`src/rtl/serial_rx_deser_pkg.sv`:
```
// Shared types and constants for the serial receive deserializer.
package serial_rx_pkg;

    // Legal range for the deserialized word width.
    localparam int DATA_W_MIN = 2;
    localparam int DATA_W_MAX = 32;

    // Frame receive states. PARITY is only reachable in the parity build.
    typedef enum logic [1:0] {
        IDLE   = 2'd0,
        SHIFT  = 2'd1,
        PARITY = 2'd2
    } rx_state_e;

endpackage

```
`src/rtl/serial_rx_deser_if.sv`:
```
// Serial receive bus: strobe + serial bit in, deserialized word and status pulses out.
interface serial_rx_deser_if #(
    parameter int DATA_W = 8
);
    logic              valid;
    logic              Data_in;
    logic [DATA_W-1:0] RxReg_out;
    logic              rx_done;
    logic              rx_err;

    // Driver side (feeds the serial stream, observes results).
    modport master (
        output valid,
        output Data_in,
        input  RxReg_out,
        input  rx_done,
        input  rx_err
    );

    // Deserializer side.
    modport slave (
        input  valid,
        input  Data_in,
        output RxReg_out,
        output rx_done,
        output rx_err
    );
endinterface

```
`src/rtl/serial_rx_deser_rx_shift_reg.sv`:
```
// Shift register for serial_rx_deser. word_nxt is the value the register will
// hold after this edge, so the owner can capture a completed word on the same
// edge that samples its last bit.
module rx_shift_reg #(
    parameter int DATA_W    = 8,
    parameter bit MSB_FIRST = 1'b0
) (
    input  logic              clock,
    input  logic              reset,
    input  logic              clr,
    input  logic              shift_en,
    input  logic              bit_in,
    output logic [DATA_W-1:0] word_nxt
);

    logic [DATA_W-1:0] sr_q;
    logic [DATA_W-1:0] shifted;

    // MSB-first shifts left so the first bit ends up at the top; LSB-first
    // shifts right so the first bit ends up in bit 0.
    generate
        if (MSB_FIRST) begin : g_msb_first
            assign shifted = {sr_q[DATA_W-2:0], bit_in};
        end else begin : g_lsb_first
            assign shifted = {bit_in, sr_q[DATA_W-1:1]};
        end
    endgenerate

    assign word_nxt = shift_en ? shifted : sr_q;

    // Shift register: cleared on every frame start, shifts one bit per data edge.
    always_ff @(posedge clock or posedge reset) begin
        if (reset) begin
            sr_q <= '0;
        end else if (clr) begin
            sr_q <= '0;
        end else if (shift_en) begin
            sr_q <= shifted;
        end
    end

endmodule

```
`src/rtl/serial_rx_deser.sv`:
```
// Serial-to-parallel receiver. A valid strobe marks the start bit; the next
// DATA_W bits are collected and loaded into RxReg_out on the edge that samples
// the last one. A valid strobe mid-frame aborts and restarts the frame.
// Optional feature: define SERIAL_RX_PARITY_EN to append one even-parity bit
// per frame, checked before the word is accepted.
module serial_rx_deser
    import serial_rx_pkg::*;
#(
    parameter int DATA_W    = 8,
    parameter bit MSB_FIRST = 1'b0
) (
    input  logic              clock,
    input  logic              reset,
    serial_rx_deser_if.slave  bus
);

    localparam int               CNT_W = $clog2(DATA_W);
    localparam logic [CNT_W-1:0] LAST  = CNT_W'(DATA_W - 1);

    rx_state_e         state_q, state_d;
    logic [CNT_W-1:0]  cnt_q, cnt_d;
    logic [DATA_W-1:0] rx_q;
    logic              done_q, done_d;
    logic              err_q, err_d;
    logic              load;
    logic              sr_clr;
    logic              sr_en;
    logic [DATA_W-1:0] word;

    rx_shift_reg #(
        .DATA_W    (DATA_W),
        .MSB_FIRST (MSB_FIRST)
    ) u_shift (
        .clock    (clock),
        .reset    (reset),
        .clr      (sr_clr),
        .shift_en (sr_en),
        .bit_in   (bus.Data_in),
        .word_nxt (word)
    );

    // State, bit counter, output word and status pulses.
    always_ff @(posedge clock or posedge reset) begin
        if (reset) begin
            state_q <= IDLE;
            cnt_q   <= '0;
            rx_q    <= '0;
            done_q  <= 1'b0;
            err_q   <= 1'b0;
        end else begin
            state_q <= state_d;
            cnt_q   <= cnt_d;
            done_q  <= done_d;
            err_q   <= err_d;
            if (load) begin
                rx_q <= word;
            end
        end
    end

    // Next-state logic: frame start, bit collection, resync on mid-frame valid.
    always_comb begin
        state_d = state_q;
        cnt_d   = cnt_q;
        done_d  = 1'b0;
        err_d   = 1'b0;
        load    = 1'b0;
        sr_clr  = 1'b0;
        sr_en   = 1'b0;
        case (state_q)
            IDLE: begin
                if (bus.valid) begin
                    state_d = SHIFT;
                    cnt_d   = '0;
                    sr_clr  = 1'b1;
                end
            end
            SHIFT: begin
                if (bus.valid) begin
                    // Restart: this edge is the new frame's start marker.
                    err_d  = 1'b1;
                    cnt_d  = '0;
                    sr_clr = 1'b1;
                end else begin
                    sr_en = 1'b1;
                    if (cnt_q == LAST) begin
                        cnt_d = '0;
`ifdef SERIAL_RX_PARITY_EN
                        state_d = PARITY;
`else
                        load    = 1'b1;
                        done_d  = 1'b1;
                        state_d = IDLE;
`endif
                    end else begin
                        cnt_d = cnt_q + 1'b1;
                    end
                end
            end
`ifdef SERIAL_RX_PARITY_EN
            PARITY: begin
                if (bus.valid) begin
                    err_d   = 1'b1;
                    cnt_d   = '0;
                    sr_clr  = 1'b1;
                    state_d = SHIFT;
                end else begin
                    // Even parity: data bits plus parity bit must XOR to zero.
                    state_d = IDLE;
                    if (^{word, bus.Data_in} == 1'b0) begin
                        load   = 1'b1;
                        done_d = 1'b1;
                    end else begin
                        err_d = 1'b1;
                    end
                end
            end
`endif
            default: begin
                state_d = IDLE;
                cnt_d   = '0;
            end
        endcase
    end

    assign bus.RxReg_out = rx_q;
    assign bus.rx_done   = done_q;
    assign bus.rx_err    = err_q;

endmodule

```
`src/flat_wrapper.sv`:
```
// flat-port wrapper written by rule: the top's interface ports become plain ports
module serial_rx_deser_flat import serial_rx_pkg::*;
#(
    parameter int DATA_W    = 8,
    parameter bit MSB_FIRST = 1'b0
)
  (clock, reset, bus_valid, bus_Data_in, bus_RxReg_out, bus_rx_done, bus_rx_err);
  serial_rx_deser_if #(.DATA_W(DATA_W)) bus_i ();
  input  logic clock;
  input  logic reset;
  input wire logic [$bits(bus_i.valid)-1:0] bus_valid;
  input wire logic [$bits(bus_i.Data_in)-1:0] bus_Data_in;
  output wire logic [$bits(bus_i.RxReg_out)-1:0] bus_RxReg_out;
  output wire logic [$bits(bus_i.rx_done)-1:0] bus_rx_done;
  output wire logic [$bits(bus_i.rx_err)-1:0] bus_rx_err;
  assign bus_i.valid = bus_valid;
  assign bus_i.Data_in = bus_Data_in;
  assign bus_RxReg_out = bus_i.RxReg_out;
  assign bus_rx_done = bus_i.rx_done;
  assign bus_rx_err = bus_i.rx_err;
  serial_rx_deser #(.DATA_W(DATA_W), .MSB_FIRST(MSB_FIRST)) u_core (.clock(clock), .reset(reset), .bus(bus_i));
endmodule
```
`config.mk`:
```
export PLATFORM = ihp-sg13g2
export DESIGN_NAME = serial_rx_deser_flat
export DESIGN_NICKNAME = d
export VERILOG_FILES = /design/src/rtl/serial_rx_deser_pkg.sv /design/src/rtl/serial_rx_deser_if.sv /design/src/rtl/serial_rx_deser_rx_shift_reg.sv /design/src/rtl/serial_rx_deser.sv /design/src/flat_wrapper.sv
export SDC_FILE = /design/constraint.sdc
export NUM_CORES = 1
export LEC_CHECK = 0
export BUFFER_PORTS_ARGS = -buffer_cell sg13g2_buf_2
export CAP_MARGIN = 15
export CORE_MARGIN = 20
export CORE_UTILIZATION = 39
export DETAILED_ROUTE_END_ITERATION = 8
export HOLD_SLACK_MARGIN = 0.05
export PLACE_DENSITY = 0.7
export SLEW_MARGIN = 5
export SYNTH_ARGS = -nofsm -noshare
export SYNTH_HDL_FRONTEND = slang
export SYNTH_HIERARCHICAL = 1
export SYNTH_SLANG_ARGS = --single-unit
```
`constraint.sdc`:
```
create_clock -name clock -period 1.24 [get_ports clock]
set_clock_uncertainty 0.15 [all_clocks]
set_input_delay 0.248 -clock clock [delete_from_list [all_inputs] [get_ports clock]]
set_output_delay 0.248 -clock clock [all_outputs]
set_load 0.02 [all_outputs]
```
; Word-level counts from Yosys, hierarchy flattened
; Index checks and enable logic that the tools add are counted.
[classes]
addsub = 1
n_mul = 0
div = 0
order_cmp = 0
eq_ne = 5
shift = 0
muxes = 18
n_bitwise = 0
reduce_logical = 3
[ops]
columns = cell, count
row1 = 8-bit two-way mux, 2
row2 = 3-bit two-way mux, 3
row3 = 1-bit two-way mux, 8
row4 = 2-bit two-way mux, 3
row5 = 3-bit one-hot mux with 2 select lines, 1
row6 = "2-bit != test, second input constant", 2
row7 = 2-bit one-hot mux with 2 select lines, 1
row8 = "3-bit by 1-bit adder with 3-bit output, second input constant", 1
row9 = "3-bit equality test, second input constant", 1
row10 = 3-bit AND reduction, 1
row11 = "2-bit by 1-bit equality test with 1-bit output, second input constant", 1
row12 = 2-bit zero test, 1
row13 = "2-bit by 1-bit != test with 1-bit output, second input constant", 1
row14 = 2-bit OR reduction, 1
[totals]
register_bits = 23
latchBits = 0
mem_bits_rw = 0
romBits = 0
inputBits = 4
wordCells = 33
memories = 0

; Longest topological paths before layout
; Gate-level depths: netlist (run 1).
[logic_depth]
word_depth = 4
depth_mapped = 4

; Modules after synthesis
; Netlist (run 1), hierarchy kept.
[by_module_without_submodules]
columns = module, instances, cells_per_inst, area_per_inst_um2
row1 = serial_rx_deser, 1, 38, 1012.4
row2 = rx_shift_reg, 1, 26, 675.0

; Worst setup path before layout (run 1)
; Ideal clock, no wire load.
[synth_path]
path_type = register to register
startpoint = register u_core.state_q[0]
endpoint = register u_core.rx_q[0] (netlist: u_core/bus.RxReg_out[0])
t_arrival_ns = 0.810
required_ns = 0.968
path_slack_ns = 0.158
stages_incl_launch_ff = 5
n_path_buf = 1
cell_sequence = dfrbpq_1 nor2b_1 buf_16 mux2_2 mux2_1
[synth_between]
elab_chain_cells = 3
elab_cells_between_ends = 4
classes_between = 1 x eq/ne / 3 x mux
[synth_lines]
columns = item, line
row1 = start: declaration, serial_rx_deser.sv:20  ; rx_state_e state_q, state_d;
row2 = start signal: assignment, serial_rx_deser.sv:51  ; state_q <= state_d;
row3 = 2-bit by 1-bit equality test with 1-bit output, serial_rx_deser.sv:70  ; case (state_q)
row4 = 1-bit two-way mux, serial_rx_deser.sv:70
row5 = named net u_core.sr_en, serial_rx_deser.sv:27  ; logic sr_en;
row6 = 8-bit two-way mux, --
row7 = named net u_core.word[0], serial_rx_deser.sv:28  ; logic [DATA_W-1:0] word;
row8 = end signal: assignment, serial_rx_deser.sv:56  ; rx_q <= word;
row9 = end: declaration, serial_rx_deser.sv:22  ; logic [DATA_W-1:0] rx_q;
; The timed path passes the listed nets, and every way through them passes these cells.
; A chain may end at the register's enable or synchronous reset.

; Worst setup path after layout (run 1)
[layout_path]
startpoint = register u_core.state_q[0]
endpoint = register u_core.rx_q[4] (netlist: u_core/bus.RxReg_out[4])
; The elaborated chain is that of the path after synthesis.

==> results of run 1 <==
sequential cells by signal, summed over array words and instances, names as in the netlist:
| name | flops |
|---|---|
| u_core/bus.RxReg_out | 8 |
| u_core/bus.rx_done | 1 |
| u_core/bus.rx_err | 1 |
| u_core/cnt_q | 3 |
| u_core/state_q | 1 |
| u_core/u_shift/sr_q | 8 |
Yosys cell counts:
cell | instances | share of area [%]
sg13g2_buf_16 | 1 | 2.7
sg13g2_nor2b_1 | 9 | 4.8
sg13g2_inv_1 | 2 | 0.65
sg13g2_xnor2_1 | 1 | 0.86
sg13g2_buf_8 | 1 | 1.4
sg13g2_nor3_2 | 1 | 0.97
sg13g2_nor2_1 | 3 | 1.3
sg13g2_nand2_2 | 2 | 1.3
sg13g2_a21o_1 | 1 | 0.75
sg13g2_dfrbpq_1 | 22 | 64
sg13g2_mux2_1 | 8 | 8.6
sg13g2_nand3_1 | 2 | 1.1
sg13g2_mux2_2 | 8 | 9.5
sg13g2_xor2_1 | 2 | 1.7
sg13g2_and2_1 | 1 | 0.54
stage by stage:
stage          area (um2)  util, %  power, W  setup slack (ns)  hold slack, ns
4_1_cts              1860     47.1   0.00128             0.141           0.178
6_report             1860     47.1   0.00127             0.155           0.174
3_3_place_gp         1800     45.7   0.00106             0.132           0.158
5_1_grt              1860     47.1   0.00130            0.0933           0.181
2_1_floorplan        1690        -   0.00104             0.158           0.151
3_5_place_dp         1800     45.7   0.00106             0.131           0.159
cell type report:
type	instances	area share, %
clock buffers	5	2.44
clock inverters	2	0.585
inverters	2	0.585
multi-input cells	38	28.5
flip-flops and latches	22	58.0
repair buffers	19	9.95
worst paths after layout:
kind	start	end	slack, ns	depth (start not counted)
max	u_core/state_q[0]	u_core/bus.RxReg_out[4]	0.15	4
min	u_core/bus.RxReg_out[0]	u_core/bus.RxReg_out[0]	0.17	1
max reg2reg	u_core/state_q[0]	u_core/bus.RxReg_out[4]	0.15	4
min reg2reg	u_core/bus.RxReg_out[0]	u_core/bus.RxReg_out[0]	0.17	1
max in group asynchronous	reset	u_core/state_q[0]	0.54	3
min in group asynchronous	reset	u_core/bus.RxReg_out[3]	0.28	2
layer usage:
metal / vias up / track usage, %
Metal5: - / 0
Metal4: 0 / 0
Metal3: 0 / 4.89
Metal2: 238 / 7.89
Metal1: 279 / -
cell families after synthesis:
kind of cell | Yosys count | share of synthesized area [%]
AOI/OAI and AO/OA | 1 | 0.753
xor gates and xnor gates | 3 | 2.58
muxes | 16 | 18.1
DFF | 22 | 63.9
buffers and inverters | 4 | 4.73
and+or+nand+nor | 18 | 10.0
where the power goes:
part,switching (W),internal [W],total (W)
clock,0.000147,0.0000856,0.000233
combinational,0.0000310,0.0000320,0.0000630
sequential,0.00000924,0.000968,0.000977
total,0.000187,0.00109,0.00127
==> reports/results.ini, run 1 <==
[status]
run_status=finished, final reports clean

[power_and_ir_drop]
vdd.ir_drop.worst_mv=4.93
power.leakage_nw=139
power_density_mw_per_mm2=684

[drt]
drc_errors=0
via_cell_ratio=5.88
drt-pass1-iter-count=4
detail_route.wirelength_um=2290
dr_wl_metal4_um=0
wl_per_cell_um=26.1
ant_nets=0
drt_iter0_markers=34
vias=517
top_layer=Metal3
detailroute.wirelength.metal3_um=1050
metal2_length_um=1240

[cells_and_area]
most_common_library_cell_in_the_layout_ignoring_fill_and_taps=sg13g2_dfrbpq_1
drive_above_1_share_pct=35.2
multiInputGateArea_um2=530
layout.nets=92
seq_area_mm2=0.00108
num_antenna_cells=0
filler_cell_count=231
area_growth_pct=10.2
stdcell_count=88
most-common-layout-cells=22 x sg13g2_dfrbpq_1, 18 x sg13g2_buf_2, 9 x sg13g2_nor2b_1

[critical_path]
critPathLaunchType=flop
worst_setup_path_end_kind=flop
cp_data_arrival_time_ns=1.02
cpLargestDelayFamily=multiplexers
worst-path-buf-inv=1
crit_path_max_cell_delay_ns=0.25
critical-path-slowest-cell=sg13g2_dfrbpq_1
cp_class=flop to flop
path_max_fanout=8
required_arrival_time_at_the_worst_endpoint_ns=1.17
worstPathCellList=nor2b_1 > buf_4 > mux2_2 > mux2_1

[synth]
syn-instance-count=64
syn-mean-instance-area_um2=26.4
synth.yosys.seq_area_share_pct=63.9
yosysWarningCount=5
netlist-cell-type-count=15
synth_area_mm2=0.00169
syn_nets=68
total_of_flip_flops_plus_latches_after_synthesis=22

[clocking]
cts_setup_buffers=0
cts_tree=done
cts.hold.buffers_added=0
cts_root_buffer=sg13g2_buf_2
clock_latency_ns=0.19
post_cts_resized=0
max-clock-path-buffers=2
tritoncts_num_sinks=22
cts_htree_levels=2
clkSlewWorstSetupHoldPaths_ns=0.07
tritoncts_buffer_count=5

[place]
dp.final_hpwl_um=1710
placed_cells=81
number_of_port_buffers=13
finalWeightedCongestion=0.488

[grt]
antenna_violations_before_repair=0
wire_length_of_the_first_global_routing_pass_um=3620
first_global_vias=589
global_route.overflow_total=0
grt_max_degree=9
grt_use_total_pct=3.10

[floorplanning]
coreArea_mm2=0.00395
fp.dieArea_mm2=0.0112
rows=16
number_of_top_level_pins=14
dieWidth_um=106
initial_core_utilization_pct=42.7
tap_cells=0
die_y_um=106

[sta]
finalCritPeriodShare_pct=87.5
max_freq_mhz=922
report.final.slew_viol_count=0
report.final.setup_viol=0
fanout_violations=0
timing.max_slew.rel_slack_pct=91.0
worst_pin_slew_ns=0.224
report.final.hold_viol_count=0
rsz0062_at_grt=no
fin_crit_ns=1.09
final.setup.tns_ns=0

[job]
drv_cap=0

[worst_hold_path]
timing.hold.worst.class=flop to flop

Power figures use the tool's default switching activity.
==> run 2, diff against run 1 <==
--- a/config.mk
+++ b/config.mk
@@ -12,8 +12,8 @@
 export DETAILED_ROUTE_END_ITERATION = 8
 export HOLD_SLACK_MARGIN = 0.05
 export PLACE_DENSITY = 0.7
+export REMOVE_ABC_BUFFERS = 1
 export SLEW_MARGIN = 5
 export SYNTH_ARGS = -nofsm -noshare
 export SYNTH_HDL_FRONTEND = slang
-export SYNTH_HIERARCHICAL = 1
 export SYNTH_SLANG_ARGS = --single-unit
==> reports/results.ini, run 2 <==
[status]
run_status=finished, final reports clean

[drt]
drt-pass1-iter-count=2
drt_iter0_markers=30
drc_errors=0
ant_nets=0
detail_route.wirelength_um=2040
wl_per_cell_um=21.9
vias=510
via_cell_ratio=5.48

[cells_and_area]
num_antenna_cells=0
multiInputGateArea_um2=439
filler_cell_count=201
layout.nets=96
most_common_library_cell_in_the_layout_ignoring_fill_and_taps=sg13g2_dfrbpq_1
finish.utilization_pct=49.1
area_growth_pct=13.6
stdcell_count=93
seq_area_mm2=0.00103
drive_above_1_share_pct=22.6
most-common-layout-cells=21 x sg13g2_dfrbpq_1, 18 x sg13g2_buf_2, 15 x sg13g2_nand2_1
number_of_flip_flops_under_the_largest_register_name=8

[power_and_ir_drop]
power.share.switching_pct=14.6
power_density_mw_per_mm2=713
total_switching_power_w=0.000180
vdd.ir_drop.worst_mv=26.5
sequential_power_share_pct=77.1
clock_power_share_pct=18.3
power_frac_comb_pct=4.6
power.leakage_nw=119
internal_power_w=0.00105

[place]
placed_cells=85
dp.final_hpwl_um=1610
finalWeightedCongestion=0.489
number_of_port_buffers=13

[critical_path]
cp_class=flop to flop
worst_setup_path_end_kind=flop
critPathLaunchType=flop
path_max_fanout=6
required_arrival_time_at_the_worst_endpoint_ns=1.16
cp_data_arrival_time_ns=1.02

[clocking]
cts_setup_buffers=0
cts.hold.buffers_added=0
max-clock-path-buffers=2
post_cts_resized=0
cts_tree=done
clock_latency_ns=0.19
cts_htree_levels=2
cts_root_buffer=sg13g2_buf_2
tritoncts_num_sinks=21
clkSlewWorstSetupHoldPaths_ns=0.06
tritoncts_buffer_count=5

[grt]
grt_max_degree=9
first_global_vias=570
grt_use_total_pct=3.03
wire_length_of_the_first_global_routing_pass_um=3480
antenna_violations_before_repair=0
global_route.overflow_total=0

[floorplanning]
initial_core_utilization_pct=43.3
die_y_um=102
dieWidth_um=102
fp.dieArea_mm2=0.0105
tap_cells=0
rows=15
number_of_top_level_pins=14
coreArea_mm2=0.00351

[sta]
report.final.slew_viol_count=0
rsz0062_at_grt=no
max_freq_mhz=907
report.final.hold_viol_count=0
final.setup.tns_ns=0
report.final.setup_viol=0
worst_pin_slew_ns=0.181
fin_crit_ns=1.10
fin_hold_ws_ns=0.0666
fanout_violations=0
finalCritPeriodShare_pct=88.9
timing.max_slew.rel_slack_pct=92.8

[synth]
synth.yosys.seq_area_share_pct=67.7
synth-compound-area-share_pct=5.02
synthMostInstantiatedCell=sg13g2_dfrbpq_1
netlist.top_cell.by_area=sg13g2_dfrbpq_1
yosysWarningCount=1
total_of_flip_flops_plus_latches_after_synthesis=21
syn-instance-count=67
post_synth_mux_area_share_pct=9.56
syn-mean-instance-area_um2=22.7
synth_top_cells_by_area=sg13g2_dfrbpq_1 68%, sg13g2_mux2_1 9.6%, sg13g2_nand2_1 7.2%
synth_ff_type=sg13g2_dfrbpq_1
netlist.area_leader.share_pct=67.7
synthTopCellsByCount=21 x sg13g2_dfrbpq_1, 15 x sg13g2_nand2_1, 8 x sg13g2_mux2_1
netlist-cell-type-count=15
main_combinational_cell_family_by_area_after_synthesis=simple AND/OR/NAND/NOR gates
synth_area_mm2=0.00152
post_synth_and_or_nand_nor_area_fraction_pct=11.5
xor_and_xnor_area_share_after_synthesis_pct=2.87

[worst_hold_path]
timing.hold.worst.class=input port to flop

[job]
drv_cap=0

## run 2: area by class of cell
type                    count  share of cell area [%]
flip-flops and latches     21                    59.6
multi-input cells          41                    25.4
repair buffers             21                    10.6
clock buffers               5                    2.63
clock inverters             3                   0.946
inverters                   2                   0.736
## run 2: per-stage QoR
stage               area, um2  power, W  setup WS (ns)
floorplan                1480  0.000994          0.103
global placement         1660   0.00102          0.177
detailed placement       1660   0.00102          0.153
CTS                      1730   0.00124          0.135
global route             1730   0.00127         0.0601
finish                   1730   0.00123          0.138
## run 2: routing by layer
metal,global-route usage [%],part of all wire [%],vias to the layer above,wire (um)
Metal1,-,-,285,-
Metal3,4.89,45,0,926
Metal2,7.54,55,225,1120
Metal5,0,0,-,0
Metal4,0,0,0,0
## run 2: critical path, stage by stage (launching register included)
cell and delay [ns]:
sg13g2_dfrbpq_1 0.24, sg13g2_nand3_1 0.13, sg13g2_nor3_2 0.11, sg13g2_buf_1 0.17, sg13g2_mux2_1 0.19
## run 2: worst paths after layout
kind / to / slack [ns] / cells past startpoint / start
worst max-delay path: u_core.bus.RxReg_out[1] / 0.14 / 4 / u_core.cnt_q[0]
worst min-delay path: u_core.cnt_q[2] / 0.07 / 2 / bus_valid
worst max register to register: u_core.bus.RxReg_out[1] / 0.14 / 4 / u_core.cnt_q[0]
worst min register to register: u_core.u_shift.sr_q[1] / 0.15 / 2 / u_core.u_shift.sr_q[1]
max in group asynchronous: u_core.cnt_q[0] / 0.46 / 3 / reset
min in group asynchronous: u_core.bus.RxReg_out[7] / 0.25 / 2 / reset
## run 2: cell families (layout without fill, tap and decap cells)
logic type | after synthesis | in the layout
mux | 8 | 8
compound gates | 8 | 8
buf+inv | 5 | 31
flops | 21 | 21
xor+xnor | 3 | 3
simple gates | 22 | 22
## run 2: power groups by stage
stage	clock (W)	combinational (W)	sequential, W
global route	0.000262	0.0000635	0.000947
global placement	0	0.0000569	0.000963
detailed placement	0	0.0000587	0.000964
CTS	0.000235	0.0000590	0.000948
finish	0.000225	0.0000568	0.000948
floorplan	0	0.0000247	0.000969
